Note: the PDK is modified. The flow below ran on ASAP7 with modified .lib files, in which the cells' delays, pin capacitances and power were randomly rescaled. The results are therefore not those of the original ASAP7. The other PDK files (.lef, .gds, wire RC) are unchanged.

===== src/rtl/fetch_controller.sv =====
// Instruction fetch sequencer: one outstanding request to a variable-latency memory,
// holds the fetched word for decode, applies redirects and drops stale responses.
module fetch_controller #(
    parameter int                    DATA_WIDTH   = 32,
    parameter logic [DATA_WIDTH-1:0] RESET_VECTOR = 32'hBFC00000,
    parameter int                    COUNT_WIDTH  = 32
) (
    input  logic                   clk,
    input  logic                   rst,
    input  logic                   trigger,
    input  logic                   stall,
    input  logic                   redirect,
    input  logic [DATA_WIDTH-1:0]  redirect_pc,
    output logic                   mem_req,
    output logic [DATA_WIDTH-1:0]  mem_addr,
    input  logic                   mem_rvalid,
    input  logic [DATA_WIDTH-1:0]  mem_rdata,
    output logic [DATA_WIDTH-1:0]  instr,
    output logic                   instr_valid,
    output logic [DATA_WIDTH-1:0]  pc_out,
    output logic [COUNT_WIDTH-1:0] fetch_count
);

    typedef enum logic [2:0] {
        ST_IDLE  = 3'd0,
        ST_REQ   = 3'd1,
        ST_WAIT  = 3'd2,
        ST_HOLD  = 3'd3,
        ST_DRAIN = 3'd4
    } state_t;

    localparam logic [DATA_WIDTH-1:0]  PC_STEP    = {{(DATA_WIDTH-3){1'b0}}, 3'b100};
    localparam logic [DATA_WIDTH-1:0]  ALIGN_MASK = ~{{(DATA_WIDTH-2){1'b0}}, 2'b11};
    localparam logic [COUNT_WIDTH-1:0] COUNT_ONE  = {{(COUNT_WIDTH-1){1'b0}}, 1'b1};

    state_t                   state_r, state_s;
    logic [DATA_WIDTH-1:0]    pc_r, pc_s;
    logic [DATA_WIDTH-1:0]    instr_r, instr_s;
    logic                     instr_valid_r, instr_valid_s;
    logic                     kill_r, kill_s;
    logic                     mem_req_r;
    logic [COUNT_WIDTH-1:0]   count_r, count_s;
    logic [DATA_WIDTH-1:0]    target_s;

    assign target_s = redirect_pc & ALIGN_MASK;

    // Next-state and datapath update; trigger=0 overrides redirect and accept everywhere.
    always_comb begin
        state_s       = state_r;
        pc_s          = pc_r;
        instr_s       = instr_r;
        instr_valid_s = instr_valid_r;
        kill_s        = kill_r;
        count_s       = count_r;
        case (state_r)
            ST_IDLE: begin
                pc_s          = RESET_VECTOR;
                kill_s        = 1'b0;
                instr_valid_s = 1'b0;
                if (trigger) begin
                    state_s = ST_REQ;
                end else begin
                    state_s = ST_IDLE;
                end
            end
            ST_REQ: begin
                if (!trigger) begin
                    state_s = ST_DRAIN;
                end else begin
                    state_s = ST_WAIT;
                    if (redirect) begin
                        pc_s   = target_s;
                        kill_s = 1'b1;
                    end else begin
                        kill_s = kill_r;
                    end
                end
            end
            ST_WAIT: begin
                if (!trigger) begin
                    state_s = ST_DRAIN;
                end else if (mem_rvalid) begin
                    // A redirect arriving with the response also makes that response stale.
                    if (kill_r || redirect) begin
                        kill_s  = 1'b0;
                        pc_s    = redirect ? target_s : pc_r;
                        state_s = ST_REQ;
                    end else begin
                        instr_s       = mem_rdata;
                        instr_valid_s = 1'b1;
                        state_s       = ST_HOLD;
                    end
                end else if (redirect) begin
                    pc_s   = target_s;
                    kill_s = 1'b1;
                end else begin
                    state_s = ST_WAIT;
                end
            end
            ST_HOLD: begin
                if (!trigger) begin
                    instr_valid_s = 1'b0;
                    pc_s          = RESET_VECTOR;
                    kill_s        = 1'b0;
                    state_s       = ST_IDLE;
                end else if (!stall) begin
                    instr_valid_s = 1'b0;
                    count_s       = count_r + COUNT_ONE;
                    pc_s          = redirect ? target_s : (pc_r + PC_STEP);
                    state_s       = ST_REQ;
                end else if (redirect) begin
                    instr_valid_s = 1'b0;
                    pc_s          = target_s;
                    state_s       = ST_REQ;
                end else begin
                    state_s = ST_HOLD;
                end
            end
            ST_DRAIN: begin
                if (mem_rvalid) begin
                    pc_s    = RESET_VECTOR;
                    kill_s  = 1'b0;
                    state_s = ST_IDLE;
                end else begin
                    state_s = ST_DRAIN;
                end
            end
            default: begin
                state_s       = ST_IDLE;
                pc_s          = RESET_VECTOR;
                instr_valid_s = 1'b0;
                kill_s        = 1'b0;
            end
        endcase
    end

    // State and datapath registers; mem_req is registered from the next state.
    always_ff @(posedge clk or posedge rst) begin
        if (rst) begin
            state_r       <= ST_IDLE;
            pc_r          <= RESET_VECTOR;
            instr_r       <= {DATA_WIDTH{1'b0}};
            instr_valid_r <= 1'b0;
            kill_r        <= 1'b0;
            mem_req_r     <= 1'b0;
            count_r       <= {COUNT_WIDTH{1'b0}};
        end else begin
            state_r       <= state_s;
            pc_r          <= pc_s;
            instr_r       <= instr_s;
            instr_valid_r <= instr_valid_s;
            kill_r        <= kill_s;
            mem_req_r     <= (state_s == ST_REQ);
            count_r       <= count_s;
        end
    end

    assign mem_req     = mem_req_r;
    assign mem_addr    = pc_r;
    assign pc_out      = pc_r;
    assign instr       = instr_r;
    assign instr_valid = instr_valid_r;
    assign fetch_count = count_r;

endmodule


===== config.mk =====
export PLATFORM = asap7
export DESIGN_NAME = fetch_controller
export DESIGN_NICKNAME = d
export VERILOG_FILES = /design/src/rtl/fetch_controller.sv
export SDC_FILE = /design/constraint.sdc
export NUM_CORES = 1
export LEC_CHECK = 0
export BUFFER_PORTS_ARGS = -buffer_cell BUFx3_ASAP7_75t_R
export CORE_ASPECT_RATIO = 0.75
export CORE_MARGIN = 2.5
export CORE_UTILIZATION = 58
export CORNER = TC
export DETAILED_ROUTE_END_ITERATION = 8
export GPL_ROUTABILITY_DRIVEN = 0
export PLACE_DENSITY = 0.87
export SLEW_MARGIN = 20
export SYNTH_ARGS = -nofsm -noshare
export SYNTH_HDL_FRONTEND = slang
export SYNTH_SLANG_ARGS = --single-unit
export TC_NLDM_LIB_FILES = /design/modified/asap7sc7p5t_AO_RVT_TT_nldm_211120.lib /design/modified/asap7sc7p5t_INVBUF_RVT_TT_nldm_220122.lib /design/modified/asap7sc7p5t_OA_RVT_TT_nldm_211120.lib /design/modified/asap7sc7p5t_SIMPLE_RVT_TT_nldm_211120.lib /design/modified/asap7sc7p5t_SEQ_RVT_TT_nldm_220123.lib

===== constraint.sdc =====
# times in ps, capacitances in fF
create_clock -name clk -period 758 [get_ports clk]
set_clock_uncertainty 15 [all_clocks]
set_input_delay 37.9 -clock clk [delete_from_list [all_inputs] [get_ports clk]]
set_output_delay 37.9 -clock clk [all_outputs]
set_load 5 [all_outputs]

===== asap7_excerpts/config.mk =====
# Excerpt of asap7/config.mk
# A value set with ?= is a default, which the design's own settings replace.
export DONT_USE_CELLS          = *x1p*_ASAP7* *xp*_ASAP7*
export DONT_USE_CELLS          += SDF* ICG*
export IO_PLACER_H             ?= M4
export IO_PLACER_V             ?= M5
export MIN_ROUTING_LAYER       ?= M2
export MIN_CLK_ROUTING_LAYER   ?= M4
export MAX_ROUTING_LAYER       ?= M7

===== asap7_excerpts/tech.lef =====
# Excerpt of asap7/lef/asap7_tech_1x_201209.lef
LAYER M1
  TYPE ROUTING ;
  DIRECTION VERTICAL ;
  PITCH 0.036 ;
  WIDTH 0.018 ;
END M1
LAYER M2
  TYPE ROUTING ;
  DIRECTION HORIZONTAL ;
  WIDTH 0.018 ;
  PITCH 0.045 0.036 ;
END M2
LAYER M3
  TYPE ROUTING ;
  DIRECTION VERTICAL ;
  PITCH 0.036 ;
  WIDTH 0.018 ;
END M3
LAYER M4
  TYPE ROUTING ;
  DIRECTION HORIZONTAL ;
  PITCH 0.048 ;
  WIDTH 0.024 ;
END M4
LAYER M5
  TYPE ROUTING ;
  DIRECTION VERTICAL ;
  PITCH 0.048 ;
  WIDTH 0.024 ;
END M5
LAYER M6
  TYPE ROUTING ;
  DIRECTION HORIZONTAL ;
  PITCH 0.064 ;
  WIDTH 0.032 ;
END M6
LAYER M7
  TYPE ROUTING ;
  DIRECTION VERTICAL ;
  PITCH 0.064 ;
  WIDTH 0.032 ;
  TYPE ROUTING ;
  DIRECTION VERTICAL ;
END M7
# Excerpt of asap7/lef/asap7sc7p5t_28_R_1x_220121a.lef
SITE asap7sc7p5t
  CLASS CORE ;
  SIZE 0.054 BY 0.270 ;
END asap7sc7p5t

===== asap7_excerpts/setRC.tcl =====
# Excerpt of asap7/setRC.tcl
# kohm/um and fF/um, for estimates until the routed wires are extracted.
set_layer_rc -layer M2 -resistance 4.62311E-02 -capacitance 1.84542E-01
set_layer_rc -layer M3 -resistance 3.63251E-02 -capacitance 1.53955E-01
set_layer_rc -layer M4 -resistance 2.03083E-02 -capacitance 1.89434E-01
set_layer_rc -layer M5 -resistance 1.93005E-02 -capacitance 1.71593E-01
set_layer_rc -layer M6 -resistance 1.18619E-02 -capacitance 1.76146E-01
set_layer_rc -layer M7 -resistance 1.25311E-02 -capacitance 1.47030E-01
set_wire_rc -signal -resistance 3.23151E-02 -capacitance 1.73323E-01
set_wire_rc -clock -resistance 5.13971E-02 -capacitance 1.44549E-01

===== asap7_excerpts/modified/cells.lib =====
/* Modified .lib (not the original ASAP7 values) */
/* An excerpt, not the whole library; the values are the modified ones that the flow read. Cells:
   for some kinds of gate, the type with the most instances after synthesis of run 1. It also covers
   part of the worst setup path after layout of run 1. Some of that path's arcs have their delay
   table, with only the index points near the path's slews and loads. Further tables are examples,
   with their first few index points only. All files have the units and conditions of the first.
   Everything else is left out. */
/* /design/modified/asap7sc7p5t_AO_RVT_TT_nldm_211120.lib (modified) */
library (asap7sc7p5t_AO_RVT_TT_nldm_211120) {
  delay_model : table_lookup;
  capacitive_load_unit (1,ff);
  leakage_power_unit : "1pW";
  time_unit : "1ps";
  voltage_unit : "1V";
  input_threshold_pct_fall : 50;
  input_threshold_pct_rise : 50;
  nom_voltage : 0.7;
  output_threshold_pct_fall : 50;
  output_threshold_pct_rise : 50;
  slew_lower_threshold_pct_fall : 10;
  slew_lower_threshold_pct_rise : 10;
  slew_upper_threshold_pct_fall : 90;
  slew_upper_threshold_pct_rise : 90;
  lu_table_template (delay_template_7x7_x1) {
    variable_1 : input_net_transition;
    variable_2 : total_output_net_capacitance;
  }
  cell (AO21x1_ASAP7_75t_R) {
    area : 0.08748;
    leakage_power () {
      value : 135.893;
    }
    pin (Y) {
      direction : output;
      function : "(A1 * A2) + (B)";
      timing () {
        related_pin : "A1";
        timing_sense : positive_unate;
        timing_type : combinational;
        cell_rise (delay_template_7x7_x1) {
          index_1 ("5, 10");
          index_2 ("0.72, 1.44");
          values ( \
            "14.4725, 17.3131", \
            "15.4342, 18.2734" \
          );
        }
      }
    }
    pin (A1) {
      direction : input;
      capacitance : 0.583826;
    }
    pin (A2) {
      direction : input;
      capacitance : 0.598521;
    }
    pin (B) {
      direction : input;
      capacitance : 0.599274;
    }
  }
}
/* /design/modified/asap7sc7p5t_INVBUF_RVT_TT_nldm_220122.lib (modified) */
library (asap7sc7p5t_INVBUF_RVT_TT_nldm_211120) {
  lu_table_template (delay_template_7x7_x1) {
    variable_1 : input_net_transition;
    variable_2 : total_output_net_capacitance;
  }
  power_lut_template (power_template_7x7_x1) {
    variable_1 : input_transition_time;
    variable_2 : total_output_net_capacitance;
  }
  cell (BUFx2_ASAP7_75t_R) {
    area : 0.0729;
    leakage_power () {
      value : 181.447;
    }
    pin (Y) {
      direction : output;
      function : "A";
      timing () {
        related_pin : "A";
        timing_sense : positive_unate;
        timing_type : combinational;
        cell_rise (delay_template_7x7_x1) {
          index_1 ("5, 10, 20, 40");
          index_2 ("1.44, 2.88");
          values ( \
            "16.6249, 19.8799", \
            "18.3701, 21.5566", \
            "21.5415, 24.7495", \
            "26.8002, 30.1088" \
          );
        }
      }
      internal_power () {
        related_pin : "A";
        rise_power (power_template_7x7_x1) {
          index_1 ("5, 10");
          index_2 ("1.44, 2.88, 5.76");
          values ( \
            "0.118179, 0.123831, 0.128934", \
            "0.115701, 0.120883, 0.126662" \
          );
        }
      }
    }
    pin (A) {
      direction : input;
      capacitance : 0.683877;
    }
  }
  cell (BUFx3_ASAP7_75t_R) {
    area : 0.08748;
    pin (Y) {
      direction : output;
      function : "A";
      timing () {
        related_pin : "A";
        timing_sense : positive_unate;
        timing_type : combinational;
        cell_rise (delay_template_7x7_x1) {
          index_1 ("160, 320");
          index_2 ("11.52, 23.04");
          values ( \
            "55.5681, 70.4347", \
            "68.1364, 82.9015" \
          );
        }
      }
    }
    pin (A) {
      direction : input;
      capacitance : 0.805875;
    }
  }
  cell (INVx1_ASAP7_75t_R) {
    area : 0.04374;
    leakage_power () {
      value : 43.9966;
    }
    pin (Y) {
      direction : output;
      function : "!A";
      timing () {
        related_pin : "A";
        timing_sense : negative_unate;
        timing_type : combinational;
        cell_fall (delay_template_7x7_x1) {
          index_1 ("80, 160");
          index_2 ("2.88, 5.76");
          values ( \
            "32.2007, 45.7282", \
            "43.0345, 61.8165" \
          );
        }
      }
    }
    pin (A) {
      direction : input;
      capacitance : 0.787309;
    }
  }
}
/* /design/modified/asap7sc7p5t_OA_RVT_TT_nldm_211120.lib (modified) */
library (asap7sc7p5t_OA_RVT_TT_nldm_211120) {
  lu_table_template (delay_template_7x7_x1) {
    variable_1 : input_net_transition;
    variable_2 : total_output_net_capacitance;
  }
  power_lut_template (power_template_7x7_x1) {
    variable_1 : input_transition_time;
    variable_2 : total_output_net_capacitance;
  }
  cell (OA21x2_ASAP7_75t_R) {
    area : 0.10206;
    leakage_power () {
      value : 199.161;
    }
    pin (Y) {
      direction : output;
      function : "(A1 * B) + (A2 * B)";
      timing () {
        related_pin : "A2";
        timing_sense : positive_unate;
        timing_type : combinational;
        cell_rise (delay_template_7x7_x1) {
          index_1 ("40, 80, 160");
          index_2 ("1.44, 2.88");
          values ( \
            "28.0213, 31.4788", \
            "34.5201, 38.004", \
            "43.2384, 46.9161" \
          );
        }
      }
      internal_power () {
        related_pin : "B";
        when : "(!A1 * A2)";
        rise_power (power_template_7x7_x1) {
          index_1 ("5, 10, 20");
          index_2 ("1.44, 2.88");
          values ( \
            "0.147604, 0.154736", \
            "0.144457, 0.151375", \
            "0.140901, 0.144103" \
          );
        }
      }
    }
    pin (A1) {
      direction : input;
      capacitance : 0.515856;
    }
    pin (A2) {
      direction : input;
      capacitance : 0.543949;
    }
    pin (B) {
      direction : input;
      capacitance : 0.532568;
    }
  }
}
/* /design/modified/asap7sc7p5t_SIMPLE_RVT_TT_nldm_211120.lib (modified) */
library (asap7sc7p5t_SIMPLE_RVT_TT_nldm_211120) {
  lu_table_template (delay_template_7x7_x1) {
    variable_1 : input_net_transition;
    variable_2 : total_output_net_capacitance;
  }
  cell (AND2x2_ASAP7_75t_R) {
    area : 0.08748;
    leakage_power () {
      value : 250.143;
    }
    pin (Y) {
      direction : output;
      function : "(A * B)";
    }
    pin (A) {
      direction : input;
      capacitance : 0.546158;
    }
    pin (B) {
      direction : input;
      capacitance : 0.594744;
    }
  }
  cell (AND5x1_ASAP7_75t_R) {
    area : 0.11664;
    pin (Y) {
      direction : output;
      function : "(A * B * C * D * E)";
      timing () {
        related_pin : "B";
        timing_sense : positive_unate;
        timing_type : combinational;
        cell_fall (delay_template_7x7_x1) {
          index_1 ("40, 80");
          index_2 ("23.04, 46.08");
          values ( \
            "82.5297, 141.495", \
            "90.0094, 148.968" \
          );
        }
      }
    }
    pin (A) {
      direction : input;
      capacitance : 0.582463;
    }
    pin (B) {
      direction : input;
      capacitance : 0.528458;
    }
    pin (C) {
      direction : input;
      capacitance : 0.527409;
    }
    pin (D) {
      direction : input;
      capacitance : 0.529035;
    }
    pin (E) {
      direction : input;
      capacitance : 0.570677;
    }
  }
  cell (NAND2x1_ASAP7_75t_R) {
    area : 0.08748;
    leakage_power () {
      value : 95.7973;
    }
    pin (Y) {
      direction : output;
      function : "(!A) + (!B)";
      timing () {
        related_pin : "B";
        timing_sense : negative_unate;
        timing_type : combinational;
        cell_rise (delay_template_7x7_x1) {
          index_1 ("80, 160, 320");
          index_2 ("2.88, 5.76, 11.52, 23.04");
          values ( \
            "59.4016, 81.5884, 115.908, 181.96", \
            "81.7927, 112.594, 158.044, 226.719", \
            "113.916, 155.678, 218.839, 309.72" \
          );
        }
      }
    }
    pin (A) {
      direction : input;
      capacitance : 1.0595;
    }
    pin (B) {
      direction : input;
      capacitance : 1.05965;
    }
  }
  cell (NOR2x1_ASAP7_75t_R) {
    area : 0.08748;
    leakage_power () {
      value : 96.8341;
    }
    pin (Y) {
      direction : output;
      function : "(!A * !B)";
      timing () {
        related_pin : "A";
        timing_sense : negative_unate;
        timing_type : combinational;
        cell_rise (delay_template_7x7_x1) {
          index_1 ("5, 10");
          index_2 ("0.72, 1.44, 2.88");
          values ( \
            "7.59685, 9.89336, 14.4175", \
            "8.8276, 11.1422, 15.6899" \
          );
        }
      }
    }
    pin (A) {
      direction : input;
      capacitance : 1.01137;
    }
    pin (B) {
      direction : input;
      capacitance : 1.02735;
    }
  }
  cell (OR3x1_ASAP7_75t_R) {
    area : 0.08748;
    leakage_power () {
      value : 133.362;
    }
    pin (Y) {
      direction : output;
      function : "(A) + (B) + (C)";
      timing () {
        related_pin : "A";
        timing_sense : positive_unate;
        timing_type : combinational;
        cell_rise (delay_template_7x7_x1) {
          index_1 ("5, 10");
          index_2 ("0.72, 1.44");
          values ( \
            "12.6395, 15.5467", \
            "14.2314, 17.1332" \
          );
        }
      }
    }
    pin (A) {
      direction : input;
      capacitance : 0.834028;
    }
    pin (B) {
      direction : input;
      capacitance : 0.779817;
    }
    pin (C) {
      direction : input;
      capacitance : 0.780221;
    }
  }
  cell (TIEHIx1_ASAP7_75t_R) {
    area : 0.04374;
    leakage_power () {
      value : 1.21003;
    }
    pin (H) {
      direction : output;
      function : "1";
    }
  }
  cell (XNOR2x2_ASAP7_75t_R) {
    area : 0.16038;
    leakage_power () {
      value : 201.056;
    }
    pin (Y) {
      direction : output;
      function : "(A * B) + (!A * !B)";
      timing () {
        related_pin : "A";
        timing_sense : positive_unate;
        timing_type : combinational;
        when : "B";
        cell_rise (delay_template_7x7_x1) {
          index_1 ("5, 10");
          index_2 ("1.44, 2.88, 5.76");
          values ( \
            "28.377, 33.166, 41.3903", \
            "29.8732, 34.6616, 42.8875" \
          );
        }
      }
    }
    pin (A) {
      direction : input;
      capacitance : 1.21582;
    }
    pin (B) {
      direction : input;
      capacitance : 1.17544;
    }
  }
}
/* /design/modified/asap7sc7p5t_SEQ_RVT_TT_nldm_220123.lib (modified) */
library (asap7sc7p5t_SEQ_RVT_TT_nldm_220123) {
  lu_table_template (delay_template_7x7) {
    variable_1 : input_net_transition;
    variable_2 : total_output_net_capacitance;
  }
  power_lut_template (passive_power_template_7x1) {
    variable_1 : input_transition_time;
  }
  cell (DFFASRHQNx1_ASAP7_75t_R) {
    area : 0.37908;
    leakage_power () {
      value : 334.724;
    }
    pin (QN) {
      direction : output;
      function : "IQN";
      timing () {
        related_pin : "CLK";
        timing_sense : non_unate;
        timing_type : rising_edge;
        cell_rise (delay_template_7x7) {
          index_1 ("10, 20, 40, 80");
          index_2 ("5.76, 11.52");
          values ( \
            "82.4552, 107.219", \
            "85.8809, 110.666", \
            "91.5706, 116.331", \
            "99.6311, 124.409" \
          );
        }
      }
    }
    pin (CLK) {
      direction : input;
      capacitance : 0.541592;
      internal_power () {
        when : "(!D * !RESETN * !SETN * !QN)";
        rise_power (passive_power_template_7x1) {
          index_1 ("5, 10");
          values ( \
            "0.245653, 0.242979" \
          );
        }
      }
    }
    pin (D) {
      direction : input;
      capacitance : 0.657164;
    }
    pin (RESETN) {
      direction : input;
      capacitance : 0.865554;
    }
    pin (SETN) {
      direction : input;
      capacitance : 1.26296;
    }
    ff (IQN,IQNN) {
      clear : "!SETN";
      clocked_on : "CLK";
      next_state : "!D";
      preset : "!RESETN";
    }
  }
}

(results with the modified .lib)
# Yosys cells after proc, flatten, opt, wreduce, memory -nomap -nowiden
# Cells that the tools add are included.
[word_totals]
reg_bits = 102
latchBits = 0
ramBits = 0
romBits = 0
inputBits = 70
output_inout_bits = 130
word_cells = 69
n_memories = 0
[op_classes]
n_addsub = 2
n_mul = 0
div_mod_pow = 0
order_cmp = 0
eq_ne = 13
shift = 0
n_mux = 36
bitwise_logic = 3
n_reduce_logical = 8
[ops]
columns = ["operator", "count"]
rows = [
  ["$mux 32", 9],
  ["$pmux 32 s4", 1],
  ["$add 32x1->32 const B", 1],
  ["$add 32x3->32 const B", 1],
  ["$mux 3", 5],
  ["$pmux 3 s5", 1],
  ["$mux 1", 14],
  ["$ne 2x2->1 const B", 6],
  ["$reduce_and 5->1", 2],
  ["$mux 2", 4],
  ["$reduce_and 4->1", 2],
  ["$eq 3x1->1 const B", 2],
  ["$eq 3x2->1 const B", 2],
  ["$ne 4x4->1 const B", 1],
  ["$pmux 1 s4", 1],
  ["$eq 3x3->1 const B", 1],
  ["$logic_not 3->1", 1],
  ["$ne 3x3->1 const B", 1],
  ["$not 1->1", 3],
  ["$pmux 1 s3", 1],
  ["$reduce_and 3->1", 1],
  ["$reduce_or 2->1", 1],
  ["$logic_or 1x1->1", 1],
]

# Depth between registers and ports, before layout
# Gate-level depths: netlist of run 1.
[depth]
word_depth = 6
mapped_depth = 8
ltp_nobuf = 5

# Least setup slack after synthesis of run 1
# No wires, ideal clock.
[synth_path]
path_type = "flip-flop to flip-flop"
from = "register count_r[6] (netlist: fetch_count[6])"
to = "register count_r[18] (netlist: fetch_count[18])"
setup_time_ps = 26.1
t_arrival_ps = 322.6
t_required_ps = 716.9
setup_slack_ps = 394.3
path_stages_with_launch = 6
path_buffers = 0
synth_period_minus_slack_ps = 363.7
path_cell_list = "DFFASRHQNx1 > OR4x1 > OR5x1 > OR5x2 > OR5x1 > XNOR2x1"
[synth_between]
elab_chain_len = 1
[synth_lines]
columns = ["item", "line", "text"]
rows = [
  ["from (decl)", "42", "logic [COUNT_WIDTH-1:0] count_r, count_s;"],
  ["from (signal assigned)", "146", "count_r <= {COUNT_WIDTH{1'b0}};"],
  ["from (signal assigned)", "154", "count_r <= count_s;"],
  ["$add 32x1->32", "108", "count_s = count_r + COUNT_ONE;"],
]
# No other way between the ends.
# A chain may end at the register's enable or synchronous reset.

# Worst setup path in the final report of run 1
[layout_path]
from = "register state_r[1]"
to = "register instr_r[13] (netlist: instr[13])"
[layout_between]
elab_chain_len = 2
[layout_lines]
columns = ["item", "line", "text"]
rows = [
  ["from (decl)", "36", "state_t state_r, state_s;"],
  ["from (signal assigned)", "148", "state_r <= state_s;"],
  ["$eq 3x2->1", "55", "case (state_r)"],
  ["$reduce_and 4->1 (no line)", "n/a", ""],
  ["to (signal assigned)", "142", "instr_r <= {DATA_WIDTH{1'b0}};"],
  ["to (signal assigned)", "150", "instr_r <= instr_s;"],
  ["to (decl)", "38", "logic [DATA_WIDTH-1:0] instr_r, instr_s;"],
]
# No other way between the ends.

# The excerpt's cells in the synthesized netlist of run 1
[synth_cell_usage]
columns = ["lib_cell", "count", "area_um2"]
rows = [
  ["INVx1", 111, 4.855],
  ["DFFASRHQNx1", 102, 38.666],
  ["BUFx2", 75, 5.468],
  ["AO21x1", 49, 4.287],
  ["OA21x2", 48, 4.899],
  ["OR3x1", 40, 3.499],
  ["XNOR2x2", 30, 4.811],
  ["AND2x2", 21, 1.837],
  ["NOR2x1", 19, 1.662],
  ["NAND2x1", 10, 0.875],
  ["AND5x1", 4, 0.467],
  ["BUFx3", 3, 0.262],
  ["TIEHIx1", 1, 0.044],
  ["other types (23)", 170, 21.243],
  ["total", 683, 92.875],
]

# Cell delays on the worst setup path of the routed design of run 1
# With extracted wires. A load is pins plus wire; the timer also models wire resistance, so a delay can differ from the table's value at that load.
[layout_launch]
path_type = "flip-flop to flip-flop"
launch_clock_arrival_ps = 69.5
[layout_arcs]
columns = ["lib_cell", "pins", "edge_in_out", "wire_delay_in_ps", "input_slew_ps", "fanout", "output_load_fF", "arc_delay_ps"]
rows = [
  ["DFFASRHQNx1", "CLK -> QN", "rise -> rise", 0.0, 32.3, 9, 8.04, 98.6],
  ["INVx1", "A -> Y", "rise -> fall", 1.0, 87.3, 6, 3.88, 37.9],
  ["AND5x1", "B -> Y", "fall -> fall", 0.2, 45.8, 36, 29.78, 96.5],
  ["NAND2x1", "B -> Y", "fall -> rise", 7.1, 177.4, 11, 8.69, 140.9],
  ["BUFx3", "A -> Y", "rise -> rise", 1.3, 175.0, 23, 16.21, 61.3],
  ["OA21x2", "A2 -> Y", "rise -> rise", 3.5, 55.9, 1, 1.08, 29.7],
  ["BUFx2", "A -> Y", "rise -> rise", 0.1, 10.7, 1, 1.07, 17.7],
]
[layout_path_end]
t_arrival_ps = 565.6
t_required_ps = 797.4
setup_slack_ps = 231.8

(results with the modified .lib)
==> results of run 1 <==
## logic make-up after synthesis
| kind of cell | count (synthesis) |
|---|---|
| flops | 102 |
| simple gates | 168 |
| compound gates | 189 |
| other cells | 1 |
| buf+inv | 189 |
| xor+xnor | 34 |
## layout make-up
class	count	area share, %
inverter	111	3.91
tap	78	1.82
multi-input combinational	391	34.8
timing repair buffer	354	23.0
clock buffer	11	1.25
clock inverter	5	0.711
sequential	102	30.9
tie	102	3.57
## synthesized netlist by cell type (14+ instances only)
| master | n |
|---|---|
| NOR2x1 | 19 |
| OA211x2 | 14 |
| AND2x2 | 21 |
| AO22x1 | 14 |
| XNOR2x2 | 30 |
| OA21x2 | 48 |
| OAI21x1 | 17 |
| DFFASRHQNx1 | 102 |
| OR3x1 | 40 |
| OR4x1 | 24 |
| AO21x1 | 49 |
| BUFx2 | 75 |
| OR5x1 | 21 |
| INVx1 | 111 |
## registers in the layout (all words and copies together) (netlist names)
signal,flops
mem_addr,32
instr,32
kill_r,1
instr_valid,1
mem_req,1
fetch_count,32
state_r,3
## worst paths after layout
path | from | to | slack (ps)
min in group asynchronous | rst | fetch_count[13] | 16
setup / recovery | state_r[1] | instr[13] | 232
hold / removal | redirect_pc[23] | mem_addr[23] | 3
setup reg to reg | state_r[1] | instr[13] | 232
hold reg to reg | kill_r | kill_r | 42
max in group asynchronous | rst | instr[6] | 538
## where the power goes
part / total, mW / switching (mW) / internal [mW]
Combinational: 0.482 / 0.305 / 0.177
Clock: 0.0972 / 0.0672 / 0.0299
Sequential: 0.245 / 0.0601 / 0.184
## stage by stage
step / util [%] / setup WS, ps
2_1_floorplan: - / 246
3_3_place_gp: 72.9 / 211
3_5_place_dp: 72.9 / 206
4_1_cts: 81.6 / 249
5_1_grt: 81.8 / 214
6_report: 81.8 / 232
## placed cells by master, fill, tap and decap left out, drive strengths merged
cell type	instances
INV	114
OR3	40
XOR2	1
NOR3	4
AND4	3
AND2	21
AO31	2
DFFASRHQN	102
OR5	22
OAI22	3
AOI22	3
OAI21	17
AO21	49
XNOR2	33
AOI21	8
OA21	48
OA211	14
AOI211	6
OR2	13
AO32	7
AO221	13
CKINVDC	2
AO222	1
NAND2	10
OR4	24
AO22	14
OA31	3
BUF	365
AND3	5
AND5	4
AOI221	1
TIEHI	102
NAND3	3
NOR2	19
## per-layer routing
| layer | part of all wire [%] | wire (um) | global-route usage [%] | up-vias |
|---|---|---|---|---|
| M5 | 5.0 | 142 | 2.92 | 0 |
| M2 | 29 | 812 | 20.9 | 4416 |
| M1 | - | - | - | 2994 |
| M4 | 17 | 492 | 6.07 | 165 |
| M6 | 0 | 0 | 0 | 0 |
| M7 | 0 | 0 | 0 | - |
| M3 | 49 | 1390 | 22.1 | 887 |
## worst reg2reg max path: stages (launching register included)
cell	delay, ps
DFFASRHQNx1	99
INVx1	39
AND5x1	97
NAND2x1	148
BUFx3	63
OA21x2	33
BUFx2	18
==> flow_metrics.env, run 1 <==
export IMPL_status="complete, no violations"
export IMPL_cts_resized=0
export IMPL_synth_seq_area_share_pct=41.6
export IMPL_grt_max_degree=59
export IMPL_dpl_cell_area_um2=111
export IMPL_cts_sinks=102
export IMPL_finalHoldViolCount=0
export IMPL_multi_input_area_um2=43.6
export IMPL_wl_per_cell_um=2.46
export IMPL_drt_iter0_markers=268
export IMPL_design_area_um2=125
export IMPL_grt_use_total_pct=10.7
export IMPL_crit_required_ps=797
export IMPL_synth_top_cell_area_share_pct=41.6
export IMPL_cts_buffer_depth=2
export IMPL_synth_area_leaders="DFFASRHQNx1 42%, BUFx2 5.9%, OA21x2 5.3%"
export IMPL_clk_pin_slew_worst_paths_ps=38
export IMPL_p_leak_nw=118
export IMPL_dpl_hpwl_mm=1.94
export IMPL_min_period_ps=526
export IMPL_grt_pass1_wl_mm=4.28
export IMPL_synth_xor_area_share_pct=5.92
export IMPL_via_count=8462
export IMPL_dieArea_um2=313
export IMPL_gr_total_overflow=0
export IMPL_holdPathStages=4
export IMPL_crit_path_start_kind="register"
export IMPL_first_pass_iters=4
export IMPL_avgSynthCellArea_um2=0.136
export IMPL_layout_nets=1141
export IMPL_synth_comb_area_leader="compound AO/OA/AOI/OAI gates"
export IMPL_insertion_delay_ps=72
export IMPL_grt_setup_unrepaired="false"
export IMPL_final_seq_area_um2=38.7
export IMPL_yosys_area_top_type="DFFASRHQNx1"
export IMPL_path_cells="INVx1 > AND5x1 > NAND2x1 > BUFx3 > OA21x2 > BUFx2"
export IMPL_cp_depth=6
export IMPL_holdBufCountCts=150
export IMPL_num_rows=39
export IMPL_synthAdderAreaFrac_pct=0
export IMPL_nFillCells=657
export IMPL_synthArstFlopShare_pct=100
export IMPL_drv_cap=0
export IMPL_grt_pass1_vias=7841
export IMPL_whs_ps=3.10
export IMPL_syn_inst=683
export IMPL_post_route_period_util_pct=69.4
export IMPL_cts_tree="done"
export IMPL_setup_violations_final=0
export IMPL_worstMarginPinSlew_ps=226
export IMPL_power_density_nw_per_um2=6590
export IMPL_yosysUniqueCellTypes=36
export IMPL_dp_cells=985
export IMPL_drc=0
export IMPL_end_kind="register"
export IMPL_slew_headroom_pct=29.4
export IMPL_path_buf_inv=3
export IMPL_path_class="register to register"
export IMPL_cpLargestDelayFamily="simple AND/OR/NAND/NOR gates"
export IMPL_antenna_cells=0
export IMPL_peakVddDrop_mv=2.73
export IMPL_drive_above_1_share_pct=46.9
export IMPL_ios=200
export IMPL_synth_warnings=1
export IMPL_cts_setup_buffers=0
export IMPL_r2r_cells=6
export IMPL_die_width_um=19.6
export IMPL_routed_wl_mm=2.84
export IMPL_ys_ff_latch=102
export IMPL_core_um2=153
export IMPL_ys_flop_type="DFFASRHQNx1"
export IMPL_viasPerCell=7.33
export IMPL_port_buffers=197
export IMPL_timing_fmax_mhz=1900
export IMPL_fp_dieH_um=16.0
export IMPL_tns_ps=0
export IMPL_syn_area_um2=92.9
export IMPL_final_antenna_net_count=0
export IMPL_critical_path_max_stage_delay_ps=141
export IMPL_area_growth_pct=34.6
export IMPL_start_util_pct=60.7
export IMPL_cts_htree_levels=3
export IMPL_drv_slew=0
export IMPL_stdcell_count=1154
export IMPL_root_buffer="BUFx4"
export IMPL_synthSimpleGateAreaFrac_pct=17.6
export IMPL_synth_compound_area_share_pct=23.4
export IMPL_crit_fanout=36
export IMPL_power_total_mw=0.824
export IMPL_hold_path_class="input pin to register"
export IMPL_cts_made_buffers=9
export IMPL_slowest_stage="NAND2x1"
export IMPL_arrival_ps=566
No activity file was read; power rests on OpenSTA's default activity.
==> run 2: changes to the inputs <==
- ABC_AREA: unset -> 1
- CORE_UTILIZATION: 58 -> 56
- PLACE_DENSITY: 0.87 -> 0.83
- clock period: 758 -> 530 ps (I/O delays scaled with it)
(results with the modified .lib)
==> run 2 against run 1 <==
Against the previous run: wire length increased by 5.5%; highest routed layer unchanged; die area increased by 15%; design area increased by 17%; synthesized cell count increased by 32%.
==> flow_metrics.env, run 2 <==
export IMPL_cp_common_cell="INVx1"
export IMPL_fp_dieH_um=17.1
export IMPL_start_util_pct=57.3
export IMPL_worstMarginPinSlew_ps=171
export IMPL_drive_above_1_share_pct=41.0
export IMPL_dpl_hpwl_mm=2.14
export IMPL_pwr_share_comb_pct=62.5
export IMPL_swShare_pct=55.2
export IMPL_cts_sinks=102
export IMPL_viasPerCell=6.52
export IMPL_cts_htree_levels=3
export IMPL_post_route_period_util_pct=76.5
export IMPL_timing_fmax_mhz=2470
export IMPL_r2r_cells=7
export IMPL_clkPwrFrac_pct=9.9
export IMPL_final_antenna_net_count=0
export IMPL_synthArstFlopShare_pct=100
export IMPL_stdcell_count=1451
export IMPL_cts_resized=0
export IMPL_end_kind="register"
export IMPL_port_buffers=197
export IMPL_timing_rr_end="mem_addr[11]"
export IMPL_area_growth_pct=33.8
export IMPL_ys_flop_type="DFFASRHQNx1"
export IMPL_grt_setup_unrepaired="false"
export IMPL_path_cells="INVx1 > NOR3x1 > AND2x4 > INVx1 > AOI211x1 > AO21x1 > AND2x2"
export IMPL_ios=200
export IMPL_routed_wl_mm=2.99
export IMPL_yosys_area_top_type="DFFASRHQNx1"
export IMPL_cts_made_buffers=9
export IMPL_power_density_nw_per_um2=8870
export IMPL_cts_tree="done"
export IMPL_hold_path_class="input pin to register"
export IMPL_min_period_ps=406
export IMPL_gr_total_overflow=0
export IMPL_via_count=9465
export IMPL_num_rows=44
export IMPL_cts_setup_buffers=0
export IMPL_drv_slew=0
export IMPL_die_width_um=21.1
export IMPL_clk_pin_slew_worst_paths_ps=35
export IMPL_synth_seq_area_share_pct=35.4
export IMPL_synthAdderAreaFrac_pct=0
export IMPL_reg2reg_from="state_r[2]"
export IMPL_antenna_cells=0
export IMPL_crit_path_start_kind="register"
export IMPL_synth_top_cells_by_count="158 x INVx1, 142 x NOR2x1, 102 x DFFASRHQNx1"
export IMPL_grt_use_total_pct=9.82
export IMPL_drc=0
export IMPL_first_pass_iters=4
export IMPL_avgSynthCellArea_um2=0.121
export IMPL_slowest_stage="INVx1"
export IMPL_peakVddDrop_mv=4.09
export IMPL_fin_ws_ps=124
export IMPL_crit_fanout=18
export IMPL_synth_comb_area_leader="simple AND/OR/NAND/NOR gates"
export IMPL_insertion_delay_ps=72
export IMPL_p_sw_mw=0.714
export IMPL_final_cell_mix="205 x BUFx2, 200 x BUFx3, 157 x INVx1"
export IMPL_arrival_ps=459
export IMPL_synth_warnings=1
export IMPL_min_to="mem_addr[2]"
export IMPL_syn_inst=902
export IMPL_synth_area_leaders="DFFASRHQNx1 35%, NOR2x1 11%, AOI21x1 7.5%"
export IMPL_holdBufCountCts=203
export IMPL_intPower_mw=0.580
export IMPL_r2r_slack_ps=124
export IMPL_syn_area_um2=109
export IMPL_synth_top_cell_area_share_pct=35.4
export IMPL_status="complete, no violations"
export IMPL_critical_path_max_stage_delay_ps=83
export IMPL_core_um2=191
export IMPL_dp_cells=1230
export IMPL_grt_pass1_wl_mm=4.60
export IMPL_synth_xor_area_share_pct=2.79
export IMPL_root_buffer="BUFx4"
export IMPL_p_leak_nw=149
export IMPL_pwr_share_seq_pct=27.6
export IMPL_holdPathStages=6
export IMPL_path_class="register to register"
export IMPL_grt_max_degree=86
export IMPL_synth_compound_area_share_pct=22.5
export IMPL_ys_ff_latch=102
export IMPL_yosysUniqueCellTypes=30
export IMPL_wl_per_cell_um=2.06
export IMPL_grt_pass1_vias=8961
export IMPL_synth_most_common_cell="INVx1"
export IMPL_tns_ps=0
export IMPL_pre_cts_ws_ps=135
export IMPL_drv_cap=0
export IMPL_min_from="redirect_pc[2]"
export IMPL_setup_violations_final=0
export IMPL_finalHoldViolCount=0
export IMPL_dpl_cell_area_um2=129
export IMPL_final_common_cell="BUFx2"
export IMPL_synthSimpleGateAreaFrac_pct=28.2
export IMPL_slew_headroom_pct=46.6
export IMPL_design_area_um2=146
export IMPL_drt_iter0_markers=189
export IMPL_dieArea_um2=361
export IMPL_cts_buffer_depth=2
export IMPL_crit_required_ps=584
export IMPL_layout_nets=1428
## run 2: worst max path at each step
stage,depth (start not counted),from,to,slack (ps)
after floorplan,1,rst,mem_addr[22],30
after global placement,7,state_r[2],mem_addr[11],135
after detailed placement,7,state_r[2],mem_addr[11],135
after CTS,7,state_r[2],mem_addr[11],130
after global routing,7,state_r[2],mem_addr[11],113
final,7,state_r[2],mem_addr[11],124
## run 2: worst max-delay path: cells and delay by family, from the launching register on
kind            cells  cell delay, ps
buf+inv             2             107
compound gates      2              94
flops               1              80
simple gates        3             103
## run 2: kinds of logic (layout without fill, tap and decap cells)
| logic type | Yosys count | count (layout) |
|---|---|---|
| xor+xnor | 19 | 19 |
| other cells | 1 | 102 |
| simple gates | 336 | 336 |
| flops | 102 | 102 |
| compound gates | 220 | 220 |
| buf+inv | 224 | 584 |
## run 2: power by group through the flow
stage               clock [mW]  combinational (mW)  sequential, mW
floorplan                    0               0.607           0.354
global placement             0               0.744           0.361
detailed placement           0               0.751           0.362
CTS                      0.128               0.806           0.356
global route             0.135               0.848           0.362
finish                   0.128               0.810           0.357
## run 2: metrics by stage
stage / total power [mW] / util (%) / hold slack [ps]
final: 1.29 / 76.6 / 3.13
after global routing: 1.34 / 76.6 / 0.649
after CTS: 1.29 / 76.6 / 0.102
after detailed placement: 1.11 / 67.7 / 31.9
after global placement: 1.10 / 67.7 / 31.8
after floorplan: 0.961 / - / 11.0
## run 2: layer usage
layer / routed length [um] / share of wire [%] / GRT usage, %
M4: 432 / 14 / 4.71
M7: 0 / 0 / 0
M3: 1430 / 48 / 20.2
M5: 158 / 5.3 / 2.70
M2: 972 / 32 / 20.1
M6: 0 / 0 / 0
## run 2: area by class of cell
cell class	count	area, um^2
inverter	161	7.12
fill	989	44.5
clock inverter	7	1.14
clock buffer	9	0.919
tap	88	2.57
multi-input combinational	575	58.4
timing repair buffer	407	32.7
tie	102	4.46
sequential	102	38.7
==> run 3: changes to the inputs <==
- CORE_UTILIZATION: 56 -> 50
- PLACE_DENSITY: 0.83 -> 0.79
- clock period: 530 -> 350 ps (I/O delays scaled with it)
(results with the modified .lib)
==> run 3 against run 2 <==
Against the previous run: setup slack got worse by 110 ps; sequential cell count did not move; critical path depth increased by 3; worst hold slack worse by 0.10 ps; combinational power rose by 54%; design area increased by 2.3%; first-iteration DRC count down 6.3%; total power increased by 55%.
==> flow_metrics.env, run 3 (same netlist as run 2, synthesis figures left out) <==
export IMPL_fin_ws_ps=11.5
export IMPL_path_class="register to register"
export IMPL_pre_cts_ws_ps=20.5
export IMPL_worstMarginPinSlew_ps=174
export IMPL_slew_headroom_pct=45.5
export IMPL_layout_nets=1463
export IMPL_drv_slew=0
export IMPL_dpl_cell_area_um2=130
export IMPL_port_buffers=197
export IMPL_die_width_um=22.1
export IMPL_power_density_nw_per_um2=13500
export IMPL_cp_depth=10
export IMPL_routed_wl_mm=3.06
export IMPL_cpLargestDelayFamily="buffers and inverters"
export IMPL_m4_length_um=404
export IMPL_cts_buffer_depth=2
export IMPL_grt_use_total_pct=9.27
export IMPL_final_cell_mix="230 x BUFx2, 209 x BUFx3, 155 x INVx1"
export IMPL_dpl_hpwl_mm=2.26
export IMPL_stdcell_count=1490
export IMPL_path_cells="INVx1 > AND3x1 > INVx1 > OAI22x1 > BUFx2 > NOR2x2 > BUFx12f > OA21x2 > AOI21x1 > BUFx2"
export IMPL_wl_per_cell_um=2.05
export IMPL_drv_cap=0
export IMPL_drt_iter0_markers=177
export IMPL_cts_htree_levels=3
export IMPL_dieArea_um2=393
export IMPL_grt_max_degree=86
export IMPL_setup_violations_final=0
export IMPL_grt_pass1_wl_mm=4.68
export IMPL_cts_tree="done"
export IMPL_path_buf_inv=5
export IMPL_status="complete, no violations"
export IMPL_r2r_cells=10
export IMPL_tns_ps=0
export IMPL_p_leak_nw=155
export IMPL_wl_m2_um=999
export IMPL_arrival_ps=379
export IMPL_whs_ps=3.03
export IMPL_design_area_um2=149
export IMPL_hold_path_class="input pin to register"
export IMPL_cts_made_buffers=9
export IMPL_crit_path_start_kind="register"
export IMPL_power_total_mw=2.01
export IMPL_slowest_stage="DFFASRHQNx1"
export IMPL_grt_pass1_vias=8937
export IMPL_crit_fanout=27
export IMPL_gr_total_overflow=0
export IMPL_root_buffer="BUFx4"
export IMPL_drc=0
export IMPL_holdPathStages=8
export IMPL_dp_cells=1244
export IMPL_cts_sinks=102
export IMPL_start_util_pct=51.7
export IMPL_num_rows=46
export IMPL_final_antenna_net_count=0
export IMPL_end_kind="register"
export IMPL_finalHoldViolCount=0
export IMPL_fp_dieH_um=17.8
export IMPL_crit_required_ps=391
export IMPL_area_growth_pct=36.8
export IMPL_final_common_cell="BUFx2"
export IMPL_timing_fmax_mhz=2950
export IMPL_ios=200
export IMPL_post_route_period_util_pct=96.7
export IMPL_min_period_ps=339
export IMPL_wl_m3_mm=1.50
export IMPL_insertion_delay_ps=73
export IMPL_viasPerCell=6.48
export IMPL_first_pass_iters=4
export IMPL_peakVddDrop_mv=3.70
export IMPL_core_um2=211
export IMPL_finish_utilization_pct=70.7
export IMPL_grt_setup_unrepaired="false"
export IMPL_antenna_cells=0
export IMPL_critical_path_max_stage_delay_ps=82
export IMPL_clk_pin_slew_worst_paths_ps=36
export IMPL_drive_above_1_share_pct=42.6
export IMPL_via_count=9657
## run 3: layer usage
layer / GRT usage (%) / share of wire (%)
M4: 3.71 / 13
M7: 0 / 0
M5: 2.82 / 5.1
M6: 0 / 0
M2: 19.3 / 33
M3: 19.2 / 49
## run 3: what timing repair did
| action | CTS | global route |
|---|---|---|
| setup buffers | 0 | 0 |
| hold buffers | 228 | 2 |
| hold endpoints to repair | 97 | 2 |
| resized for setup | 0 | 6 |
| endpoints found under the setup margin | 0 | 9 |
## run 3: final timing paths
path,startpoint,slack [ps],end
min reg2reg,mem_addr[0],43,mem_addr[0]
min in group asynchronous,rst,13,mem_addr[27]
max in group asynchronous,rst,214,mem_addr[10]
max reg2reg,state_r[2],11,mem_addr[13]
max,state_r[2],11,mem_addr[13]
min,redirect_pc[31],3,mem_addr[31]
## run 3: area by class of cell
| class | instances | area, um^2 |
|---|---|---|
| clock buffers | 11 | 1.56 |
| tie cells | 102 | 4.46 |
| repair buffers | 442 | 35.6 |
| fillers | 1064 | 61.9 |
| multi-input cells | 575 | 58.4 |
| well taps | 92 | 2.68 |
| flip-flops and latches | 102 | 38.7 |
| clock inverters | 5 | 0.787 |
| inverters | 161 | 7.17 |
## run 3: report_power, final
| group | leakage, nW | internal (mW) | switching, mW |
|---|---|---|---|
| combinational | 132 | 0.436 | 0.814 |
| clock | 3.44 | 0.0661 | 0.152 |
| sequential | 20.2 | 0.417 | 0.127 |
| total | 155 | 0.919 | 1.09 |
## run 3: worst min-delay path: stages
cell and delay (ps):
BUFx2 15, BUFx3 15, AND2x2 14, INVx1 9, OA21x2 18, AOI21x1 8
OAI21x1 7, AOI21x1 7
